==> src/rtl/data_mem_ctrl.sv <==
// data_mem_ctrl: load/store responder for cpu_core driving a 32-bit async SRAM.
// Multi-cycle strobe, lane steering on stores, sign/zero extension on loads.
module data_mem_ctrl #(
  parameter int WAIT_CYCLES = 1,
  parameter int SRAM_AW     = 20
) (
  input  logic               clk_50M,
  input  logic               reset_btn,
  input  logic [31:0]        mem_addr,
  input  logic [31:0]        mem_wdata,
  input  logic [4:0]         mem_ctrl_signal,
  output logic [31:0]        mem_rdata,
  output logic               mem_stall,
  output logic               addr_err,
  output logic [SRAM_AW-1:0] sram_addr,
  output logic [3:0]         sram_be_n,
  output logic               sram_ce_n,
  output logic               sram_oe_n,
  output logic               sram_we_n,
  output logic [31:0]        sram_wdata,
  output logic               sram_data_oe,
  input  logic [31:0]        sram_rdata
);

  typedef enum logic [1:0] {
    IDLE, ACCESS, DONE, ERR
  } state_t;

  localparam logic [2:0] WC_M1 = 3'(WAIT_CYCLES - 1);

  state_t      state, state_nx;
  logic [2:0]  cnt;
  logic        ld_q, uns_q;
  logic [1:0]  sz_q, off_q;
  logic [31:0] rdata_q;

  logic        req, bad, legal;
  logic [1:0]  sz;
  logic [3:0]  be_c;
  logic [31:0] wd_c;
  logic [31:0] sh;
  logic [31:0] ext;
  logic        unused;

  assign unused = ^mem_addr[31:SRAM_AW+2];

  assign sz    = mem_ctrl_signal[1:0];
  assign req   = mem_ctrl_signal[4] | mem_ctrl_signal[3];
  assign bad   = (mem_ctrl_signal[4] & mem_ctrl_signal[3])
               | (sz == 2'b11)
               | ((sz == 2'b01) & mem_addr[0])
               | ((sz == 2'b10) & (|mem_addr[1:0]));
  assign legal = req & ~bad;

  always_comb begin
    be_c = 4'b1111;
    wd_c = mem_wdata;
    unique case (1'b1)
      sz == 2'b00: begin
        be_c = 4'b0001 << mem_addr[1:0];
        wd_c = {4{mem_wdata[7:0]}};
      end
      sz == 2'b01: begin
        be_c = mem_addr[1] ? 4'b1100 : 4'b0011;
        wd_c = {2{mem_wdata[15:0]}};
      end
      default: ;
    endcase
  end

  always_ff @(posedge clk_50M) begin
    if (!reset_btn) state <= IDLE;
    else            state <= state_nx;
  end

  always_comb begin
    state_nx = state;
    unique case (state)
      IDLE: begin
        if (legal)    state_nx = ACCESS;
        else if (req) state_nx = ERR;
      end
      ACCESS: if (cnt == 3'd0) state_nx = DONE;
      DONE:   state_nx = IDLE;
      ERR:    state_nx = IDLE;
      default: state_nx = IDLE;
    endcase
  end

  always_ff @(posedge clk_50M) begin
    if (!reset_btn) begin
      cnt        <= '0;
      sram_addr  <= '0;
      sram_be_n  <= 4'hF;
      sram_wdata <= '0;
      ld_q       <= 1'b0;
      uns_q      <= 1'b0;
      sz_q       <= '0;
      off_q      <= '0;
      rdata_q    <= '0;
      addr_err   <= 1'b0;
    end else begin
      addr_err <= (state == IDLE) & req & bad;
      unique case (state)
        IDLE: begin
          if (legal) begin
            sram_addr  <= mem_addr[SRAM_AW+1:2];
            sram_be_n  <= ~be_c;
            sram_wdata <= wd_c;
            ld_q       <= mem_ctrl_signal[4];
            uns_q      <= mem_ctrl_signal[2];
            sz_q       <= sz;
            off_q      <= mem_addr[1:0];
            cnt        <= WC_M1;
          end
        end
        ACCESS: begin
          if (cnt == 3'd0) begin
            if (ld_q) rdata_q <= sram_rdata;
          end else begin
            cnt <= cnt - 3'd1;
          end
        end
        DONE:    sram_be_n <= 4'hF;
        default: ;
      endcase
    end
  end

  // Selected lane(s) shifted down to bit 0 before extension.
  assign sh = rdata_q >> {off_q, 3'b000};

  always_comb begin
    ext = rdata_q;
    unique case (1'b1)
      sz_q == 2'b00: ext = {{24{~uns_q & sh[7]}}, sh[7:0]};
      sz_q == 2'b01: ext = {{16{~uns_q & sh[15]}}, sh[15:0]};
      default: ;
    endcase
  end

  always_comb begin
    sram_ce_n    = ~((state == ACCESS) | (state == DONE));
    sram_oe_n    = ~((state == ACCESS) & ld_q);
    sram_we_n    = ~((state == ACCESS) & ~ld_q);
    sram_data_oe = ~ld_q & ((state == ACCESS) | (state == DONE));
    mem_stall    = legal & (state != DONE) & reset_btn;
    mem_rdata    = (state == DONE) ? ext : 32'h0;
  end

endmodule

==> config.mk <==
export PLATFORM = ihp-sg13g2
export DESIGN_NAME = data_mem_ctrl
export DESIGN_NICKNAME = d
export VERILOG_FILES = /design/src/rtl/data_mem_ctrl.sv
export SDC_FILE = /design/constraint.sdc
export NUM_CORES = 1
export LEC_CHECK = 0
export ABC_AREA = 1
export BUFFER_PORTS_ARGS = -buffer_cell sg13g2_buf_2
export CAP_MARGIN = 5
export CORE_MARGIN = 22
export CORE_UTILIZATION = 45
export CTS_CLUSTER_SIZE = 6
export DETAILED_ROUTE_END_ITERATION = 8
export PLACE_DENSITY_LB_ADDON = 0.2
export SYNTH_ARGS = -nofsm -noshare
export SYNTH_HDL_FRONTEND = slang
export SYNTH_SLANG_ARGS = --single-unit
==> constraint.sdc <==
create_clock -name clk_50M -period 1.3 [get_ports clk_50M]
set_input_delay 0.065 -clock clk_50M [delete_from_list [all_inputs] [get_ports clk_50M]]
set_output_delay 0.065 -clock clk_50M [all_outputs]
set_load 0.05 [all_outputs]
==> results.toml, run 1 <==
[outcome]
result_of_the_run = "complete, but fails checks"
failed_checks = "fanout limit, setup timing"

[cells_and_area]
postLayoutCellArea_mm2 = 0.0154
nets = 1211
area_delta_synth_final_pct = 49.2
drive_gt1_share_pct = 31.6
num_antenna_cells = 0
layout_commonest_cell = "sg13g2_buf_2"
most-common-layout-cells = "166 x sg13g2_buf_2, 115 x sg13g2_o21ai_1, 100 x sg13g2_tiehi, 97 x sg13g2_dfrbpq_1, 90 x sg13g2_inv_1"
final_cells = 1118

[die]
floorplan.die.height_um = 195
nWellTaps = 0
die_w_um = 195
design.die.area_mm2 = 0.0382
floorplan.initialDensity_pct = 46.3
fp.coreArea_mm2 = 0.0223
ioPinCount = 197
row_count = 39

[logic_synthesis]
yosys_warnings = 1
synth_sequential_area_ratio_pct = 47.5
synth.top_cell.area_share_pct = 47.5
post_synth_inst_count = 699
mappedNetlistArea_mm2 = 0.0103
synth_seq_cells = 100
synth.avg_cell_area_um2 = 14.8
dominant_cells_by_area_after_synthesis = "sg13g2_dfrbpq_1 48%, sg13g2_o21ai_1 10%, sg13g2_a21oi_1 8.0%, sg13g2_nand2_1 5.6%, sg13g2_nor2_1 5.6%"
ys_types = 24
synth_top_cell_by_area = "sg13g2_dfrbpq_1"

[power]
p_comb_share_pct = 17.4
part_of_the_power_in_registers_pct = 50.7
clock_power_share_pct = 31.9
pint_mw = 6.86
highest_ir_drop_seen_on_vdd_v = 0.00654
leakage_nw = 558
power.net_switching_mw = 1.93
power.switching_fraction_pct = 22.0
power.density_cell_area_mw_per_mm2 = 571

[clocking]
cts-buffers-inserted = 17
clk_pin_slew_ns = 0.03
tritoncts = "built"
htreeDepth = 4
cts_buffer_depth = 2
cts_sinks = 100
clockRootBuffer = "sg13g2_buf_8"
worst_skew_pair.late_latency_ns = 0.30

[setup_path]
worst-endpoint-arrival_ns = 1.36
timing_endpoint_of_the_critical_path = "mem_rdata[23]"
worst_ep_required_time_ns = 1.24
worstSetupStartpoint = "off_q[0]"
ff2ff_path_depth = 9
worst_r2r_start = "state[0]"
critPathKind = "reg -> out"
critical_path.max_fanout = 8
end_kind = "output pin"
worstSetupStartpointType = "register"
ff2ff_setup_slack_ns = 0.11
r2r_end = "rdata_q[2]"

[detailed_routing]
metal3_wirelength_mm = 11.0
remaining_drc_errors = 0
antenna_left = 0
wl_metal2_mm = 15.4
vias_per_cell = 5.19
firstDrtPassIters = 4
routed_wire_length_per_instance_um = 24.2
drt_initial_violations = 294
num_vias = 5808
drt_wl_total_mm = 27.0
metal4_wirelength_um = 587

[global_route]
grt_start_max_net_pins = 17
groute.usage.overall_pct = 9.30
grt_pass1_vias = 5992
first_pass_grt_wire_length_mm = 40.4
initial_antenna_violation_count = 0
grt.overflow.total = 0

[min_path]
kind_of_path_behind_the_tightest_hold_check = "in -> reg"

[sta]
max_fanout_violation_count = 1
max_slew_margin_pct = 86.6
worst_setup_slack_final_ns = -0.121
setup_repair_after_global_routing_missed_its_margin = "true"
fin_hold_ws_ns = 0.0161
worstMarginPinSlew_ns = 0.337
timing.final.max_slew_violations = 0
period_share_pct = 109
fin_worst_skew_ns = 0.00260
hold_viol_final = 0
timing.fmax_mhz = 704
final-setup-viol-count = 24
min_period_ns = 1.42

[place]
number_of_placed_cells_counting_well_taps = 1016
dp_worst_setup_slack_ns = 0.0748
count_of_port_buffers_added_during_placement = 186
gp_routability_congestion = 0.582
dpl-instance-area_mm2 = 0.0127
post-dp-hpwl_mm = 20.5

[run]
max_cap_viol_count = 0
-- cells in the mapped netlist, drive strengths merged --
cell / number
a21oi: 122
o21ai: 115
dfrbpq: 100
inv: 88
nand2: 87
nor2: 87
buf: 48
nor2b: 19
nand3: 15
a221oi: 8
a22oi: 7
nand3b: 1
nor3: 1
tiehi: 1
-- routing by layer --
layer / part of all wire (%) / up-vias / track usage, %
Metal5: 0 / - / 0
Metal3: 41 / 103 / 13.9
Metal2: 57 / 2594 / 24.4
Metal4: 2.2 / 0 / 0.139
Metal1: - / 3111 / -
-- registers in the layout, summed over array words and instances, names as in the netlist --
name        cells
sz_q            2
sram_be_n       4
state           2
sram_addr      20
addr_err        1
sram_wdata     32
rdata_q        32
uns_q           1
cnt             3
off_q           2
ld_q            1
-- cell families after synthesis --
logic type	synth area share, %
other	0.0704
buffers and inverters	12.1
flip-flops	47.5
AO/OA/AOI/OAI	24.3
AND/OR/NAND/NOR	16.0
-- critical path: stages (launching register included) --
cell and delay [ns]:
sg13g2_dfrbpq_2 0.21, sg13g2_inv_4 0.05, sg13g2_buf_8 0.07, sg13g2_nand2_2 0.03, sg13g2_nand3_1 0.11, sg13g2_a21oi_2 0.11, sg13g2_nand2_2 0.06, sg13g2_nand2_2 0.07
sg13g2_buf_8 0.11, sg13g2_nor2b_2 0.04, sg13g2_nor2_2 0.08, sg13g2_buf_8 0.11
-- worst min path at each step --
stage,from,end,depth (start not counted)
global route,mem_wdata[6],sram_wdata[6],3
finish,mem_wdata[0],sram_wdata[0],3
CTS,mem_wdata[3],sram_wdata[3],3
floorplan,mem_wdata[7],sram_wdata[7],2
detailed placement,mem_wdata[7],sram_wdata[7],3
global placement,mem_wdata[7],sram_wdata[7],3
-- final cells by class --
| cell class | instances | area, um^2 |
|---|---|---|
| tie cells | 100 | 726 |
| clock inverters | 12 | 65.3 |
| fillers | 1090 | 6910 |
| flip-flops and latches | 100 | 4900 |
| repair buffers | 339 | 4030 |
| inverters | 88 | 526 |
| multi-input cells | 462 | 4390 |
| clock buffers | 17 | 749 |
-- power by group through the flow --
| stage | clock network (mW) | registers (mW) | logic, mW |
|---|---|---|---|
| floorplan | 0 | 4.68 | 0.673 |
| finish | 2.81 | 4.46 | 1.53 |
| detailed placement | 0 | 4.49 | 1.21 |
| global placement | 0 | 4.49 | 1.21 |
| CTS | 2.85 | 4.46 | 1.42 |
| global route | 2.96 | 4.47 | 1.65 |
-- what timing repair did --
| action | 4_1_cts | 5_1_grt |
|---|---|---|
| cloned | 0 | 0 |
| setup buffers | 4 | 12 |
| gates resized for setup | 112 | 46 |
| hold buffers | 55 | 2 |
| hold endpoints to repair | 55 | 2 |
| endpoints found under the setup margin | 31 | 38 |
| pin swaps | 2 | 11 |
-- stage by stage --
| stage | util (%) | setup TNS, ns | total power [mW] |
|---|---|---|---|
| finish | 69.0 | -1.91 | 8.79 |
| global placement | 56.8 | 0 | 5.69 |
| CTS | 67.3 | -1.03 | 8.73 |
| global route | 69.0 | -4.07 | 9.08 |
| detailed placement | 56.8 | 0 | 5.71 |
| floorplan | - | 0 | 5.35 |
(Power assumes the default switching activity.)
==> inputs of run 2 (changes only) <==
clock period = 1.2 ns   (was 1.3 ns; I/O delays follow)
==> results.toml, run 2 (synthesis gave the netlist of run 1 again) <==
[sta]
period_share_pct = 116
max_slew_margin_pct = 87.1
fin_hold_ws_ns = 0.0150
max_fanout_violation_count = 1
worst_setup_slack_final_ns = -0.193
min_period_ns = 1.39
fin_worst_skew_ns = 0.00332
hold_viol_final = 0
timing.final.max_slew_violations = 0
setup_repair_after_global_routing_missed_its_margin = "true"
timing.fmax_mhz = 718
final-setup-viol-count = 32
worstMarginPinSlew_ns = 0.324

[clocking]
tritoncts = "built"
cts-buffers-inserted = 17
cts_buffer_depth = 2
htreeDepth = 4
clk_pin_slew_ns = 0.03
worst_skew_pair.late_latency_ns = 0.30
clockRootBuffer = "sg13g2_buf_8"
cts_sinks = 100

[outcome]
failed_checks = "fanout limit, setup timing"
result_of_the_run = "complete, but fails checks"

[die]
floorplan.initialDensity_pct = 46.3
nWellTaps = 0
ioPinCount = 197
floorplan.die.height_um = 195
design.die.area_mm2 = 0.0382
die_w_um = 195
fp.coreArea_mm2 = 0.0223
row_count = 39

[setup_path]
worstPathCellList = "buf_2 -> nand2_1 -> nand3_1 -> a21oi_2 -> nand2_2 -> nand2_2 -> buf_8 -> nor2b_2 -> nor2_2 -> buf_8"
worstSetupPathDepth = 10
worst_r2r_start = "state[0]"
number_of_buffer_and_inverter_instances_along_the_worst_setup_path = 3
ff2ff_path_depth = 10
worst-endpoint-arrival_ns = 1.33
timing_endpoint_of_the_critical_path = "mem_rdata[26]"
worstSetupStartpoint = "off_q[0]"
r2r_end = "rdata_q[8]"
critPathKind = "reg -> out"
cp_slowest_cell = "sg13g2_dfrbpq_2"
end_kind = "output pin"
worst_ep_required_time_ns = 1.14
ff2ff_setup_slack_ns = 0.03
critical_path.max_fanout = 7
worstSetupStartpointType = "register"
timing.critical_path.max_delay_family = "simple AND/OR/NAND/NOR gates"
max_stage_delay_ns = 0.21

[power]
report.power.total_mw = 9.55
power.net_switching_mw = 2.11
p_comb_share_pct = 17.4
clock_power_share_pct = 32.1
power.switching_fraction_pct = 22.1
part_of_the_power_in_registers_pct = 50.6
pint_mw = 7.44
leakage_nw = 557
highest_ir_drop_seen_on_vdd_v = 0.0486
power.density_cell_area_mw_per_mm2 = 618

[global_route]
first_pass_grt_wire_length_mm = 40.9
grt_start_max_net_pins = 17
grt.overflow.total = 0
grt_pass1_vias = 5944
initial_antenna_violation_count = 0
groute.usage.overall_pct = 9.51

[cells_and_area]
most-common-layout-cells = "174 x sg13g2_buf_2, 115 x sg13g2_o21ai_1, 100 x sg13g2_tiehi, 97 x sg13g2_dfrbpq_1, 89 x sg13g2_inv_1"
area.sequential_mm2 = 0.00490
postLayoutCellArea_mm2 = 0.0155
nets = 1217
drive_gt1_share_pct = 32.1
layout_commonest_cell = "sg13g2_buf_2"
number_of_filler_cells_placed_in_the_layout = 1088
final_cells = 1124
largestRegisters = "rdata_q x32, sram_wdata x32, sram_addr x20"
area_occupied_by_multi_input_gates_mm2 = 0.00438
area_delta_synth_final_pct = 49.9
num_antenna_cells = 0

[detailed_routing]
remaining_drc_errors = 0
firstDrtPassIters = 4
drt_wl_total_mm = 27.3
vias_per_cell = 5.21
metal4_wirelength_um = 871
wl_metal2_mm = 15.3
metal3_wirelength_mm = 11.1
routed_wire_length_per_instance_um = 24.3
antenna_left = 0
num_vias = 5856
drt_initial_violations = 325

[place]
number_of_placed_cells_counting_well_taps = 1024
count_of_port_buffers_added_during_placement = 186
dpl-instance-area_mm2 = 0.0128
gp_routability_congestion = 0.584
post-dp-hpwl_mm = 20.7

[min_path]
kind_of_path_behind_the_tightest_hold_check = "in -> reg"
worstHoldPathCells = 3

[run]
max_cap_viol_count = 0
-- run 2: changes by cell type in the layout (fill, tap and decap cells not counted), moves of 2 or more --
cell,before,now
sg13g2_nor2_1,51,49
sg13g2_buf_2,166,174
sg13g2_buf_4,13,15
sg13g2_nor2b_1,3,5
sg13g2_nor2b_2,16,14
sg13g2_dlygate4sd3_1,57,61
sg13g2_buf_8,41,39
sg13g2_nor2_2,36,38
sg13g2_buf_1,63,57
-- run 2: timing repair --
item                                   CTS  global route
hold buffers                            61             0
setup endpoints to repair               46           103
gates resized for setup                126            29
endpoints found under the hold margin   61             0
setup buffers                            6             5
pin swaps                                6            14
-- run 2: metal layers --
layer | up-vias | GRT usage [%] | share of wire, %
Metal3 | 122 | 14.1 | 41
Metal4 | 0 | 0.127 | 3.2
Metal2 | 2626 | 25.0 | 56
Metal1 | 3108 | - | -
Metal5 | - | 0 | 0
-- run 2: layout make-up --
class / count / share of cell area (%)
sequential: 100 / 31.7
multi-input combinational: 462 / 28.3
timing repair buffer: 345 / 26.5
clock buffer: 17 / 4.85
tie: 100 / 4.69
inverter: 88 / 3.44
clock inverter: 12 / 0.422
-- run 2: worst min path at each step --
| stage | start | endpoint | slack (ns) |
|---|---|---|---|
| floorplan | mem_wdata[7] | sram_wdata[7] | 0.17 |
| global placement | mem_wdata[7] | sram_wdata[7] | 0.27 |
| detailed placement | mem_wdata[7] | sram_wdata[7] | 0.26 |
| CTS | mem_addr[1] | off_q[1] | 0.0002 |
| global route | mem_wdata[19] | sram_wdata[19] | 0.0003 |
| finish | mem_addr[1] | off_q[1] | 0.02 |
-- run 2: power groups by stage --
stage | Clock, mW | Sequential (mW) | Combinational, mW
after global placement | 0 | 4.86 | 1.34
after floorplan | 0 | 5.07 | 0.729
final | 3.06 | 4.83 | 1.66
after CTS | 3.11 | 4.83 | 1.61
after detailed placement | 0 | 4.87 | 1.35
after global routing | 3.25 | 4.84 | 1.79
-- run 2: worst register-to-register path: cells and delay by family (launching register included) --
family          cells  stage delay, ns
simple gates        3            0.22
compound gates      2            0.21
buf+inv             5            0.40
flops               1            0.21
-- run 2: stage by stage --
step                util (%)  setup WS (ns)  setup TNS [ns]
floorplan                  -        0.00110               0
global placement        57.3         0.0244               0
detailed placement      57.3       -0.00340        -0.00490
CTS                     68.6         -0.147           -3.74
global route            69.4         -0.280           -7.36
finish                  69.4         -0.193           -3.88
==> inputs of run 3 (changes only) <==
CORE_ASPECT_RATIO = 1.4   (was not set)
==> results.toml, run 3 (synthesis gave the netlist of run 1 again) <==
[die]
ioPinCount = 197
row_count = 47
floorplan.initialDensity_pct = 45.5
design.die.area_mm2 = 0.0384
die_w_um = 172
floorplan.die.height_um = 223
fp.coreArea_mm2 = 0.0227
nWellTaps = 0

[sta]
timing.final.max_slew_violations = 0
max_slew_margin_pct = 88.0
min_period_ns = 1.43
worstMarginPinSlew_ns = 0.302
max_fanout_violation_count = 1
timing.fmax_mhz = 702
final-setup-viol-count = 31
worst_setup_slack_final_ns = -0.225
period_share_pct = 119
fin_worst_skew_ns = 0.0107
fin_hold_ws_ns = 0.0236
hold_viol_final = 0
setup_repair_after_global_routing_missed_its_margin = "true"

[detailed_routing]
routed_wire_length_per_instance_um = 24.8
firstDrtPassIters = 4
num_vias = 6036
metal4_wirelength_mm = 1.17
drt_wl_total_mm = 28.0
metal3_wirelength_mm = 10.4
wl_metal2_mm = 16.4
remaining_drc_errors = 0
antenna_left = 0
vias_per_cell = 5.34
drt_initial_violations = 355

[cells_and_area]
finish.utilization_pct = 69.1
area.sequential_mm2 = 0.00491
area_occupied_by_multi_input_gates_mm2 = 0.00441
drive_gt1_share_pct = 33.5
number_of_filler_cells_placed_in_the_layout = 1095
nets = 1223
area_delta_synth_final_pct = 52.1
num_antenna_cells = 0
most-common-layout-cells = "171 x sg13g2_buf_2, 115 x sg13g2_o21ai_1, 100 x sg13g2_tiehi, 95 x sg13g2_dfrbpq_1, 88 x sg13g2_inv_1"
layout_commonest_cell = "sg13g2_buf_2"
largestRegisters = "rdata_q x32, sram_wdata x32, sram_addr x20"

[outcome]
failed_checks = "fanout limit, setup timing"
result_of_the_run = "complete, but fails checks"

[power]
leakage_nw = 573
power.density_cell_area_mw_per_mm2 = 612
highest_ir_drop_seen_on_vdd_v = 0.0402

[global_route]
initial_antenna_violation_count = 0
grt_pass1_vias = 5760
grt_start_max_net_pins = 17
first_pass_grt_wire_length_mm = 40.7
grt.overflow.total = 0
groute.usage.overall_pct = 9.70

[setup_path]
worst_ep_required_time_ns = 1.14
worstSetupPathDepth = 10
timing.critical_path.max_delay_family = "simple AND/OR/NAND/NOR gates"
r2r_end = "rdata_q[8]"
end_kind = "output pin"
max_stage_delay_ns = 0.22
worst-endpoint-arrival_ns = 1.37
critPathKind = "reg -> out"
worst_r2r_start = "state[0]"
ff2ff_path_depth = 10
critical_path.max_fanout = 7
worstPathCellList = "inv_4 -> nand2_2 -> nand3_1 -> o21ai_1 -> nand3_1 -> nand2_2 -> buf_8 -> nor2b_2 -> nor2_2 -> buf_8"
cp_slowest_cell = "sg13g2_dfrbpq_2"
worstSetupStartpoint = "off_q[0]"
ff2ff_setup_slack_ns = 0.05
number_of_buffer_and_inverter_instances_along_the_worst_setup_path = 3
timing_endpoint_of_the_critical_path = "mem_rdata[22]"
worstSetupStartpointType = "register"

[clocking]
worst_skew_pair.late_latency_ns = 0.30
cts_sinks = 100
cts_buffer_depth = 2
clk_pin_slew_ns = 0.03
cts-buffers-inserted = 17
tritoncts = "built"
htreeDepth = 4
clockRootBuffer = "sg13g2_buf_8"

[place]
post-dp-hpwl_mm = 21.2
count_of_port_buffers_added_during_placement = 186
gp_routability_congestion = 0.586

[min_path]
kind_of_path_behind_the_tightest_hold_check = "in -> reg"

[run]
max_cap_viol_count = 0
run 3: worst min path at each step:
stage | slack (ns) | cells after the start | to | start
after CTS | 0.003 | 3 | sram_addr[15] | mem_addr[17]
after global placement | 0.26 | 3 | sram_wdata[7] | mem_wdata[7]
after floorplan | 0.17 | 2 | sram_wdata[7] | mem_wdata[7]
after global routing | 0.002 | 3 | rdata_q[7] | sram_rdata[7]
final | 0.02 | 3 | rdata_q[7] | sram_rdata[7]
after detailed placement | 0.26 | 3 | sram_wdata[7] | mem_wdata[7]
run 3: where the power goes:
part / switching [mW] / internal [mW] / total (mW)
clock network: 1.01 / 2.03 / 3.04
registers: 0.0714 / 4.75 / 4.83
logic: 1.03 / 0.702 / 1.73
run 3: tightest hold or removal path, delay by kind of cell:
family                 cells  cell delay [ns]
AO/OA/AOI/OAI              2             0.14
buffers and inverters      1             0.06
run 3: layer usage:
| layer | track usage (%) | up-vias | part of all wire [%] |
|---|---|---|---|
| Metal3 | 12.5 | 185 | 37 |
| Metal1 | - | 3126 | - |
| Metal2 | 28.1 | 2725 | 59 |
| Metal5 | 0 | - | 0 |
| Metal4 | 0.169 | 0 | 4.2 |
run 3: through the flow:
stage | total power, mW | instance area, um^2 | setup TNS, ns | setup WS [ns] | instances
after floorplan | 5.80 | 11000 | 0 | 0.00110 | 798
after global placement | 6.21 | 12800 | 0 | 0.0315 | 1024
after detailed placement | 6.23 | 12800 | 0 | 0.0184 | 1024
after CTS | 9.57 | 15400 | -4.25 | -0.183 | 1117
after global routing | 9.91 | 15700 | -8.35 | -0.333 | 1130
final | 9.60 | 15700 | -5.22 | -0.225 | 1130
run 3: repair_timing:
item,4_1_cts,5_1_grt
hold endpoints to repair,55,6
pin swaps,23,23
setup buffers,10,12
endpoints found under the setup margin,33,75
resized for setup,133,35
hold buffers,55,6
run 3: layout make-up:
type / count / share of cell area [%]
clock inverter: 12 / 0.416
sequential: 100 / 31.3
tie: 100 / 4.63
clock buffer: 17 / 4.78
timing repair buffer: 351 / 27.4
inverter: 88 / 3.40
multi-input combinational: 462 / 28.1
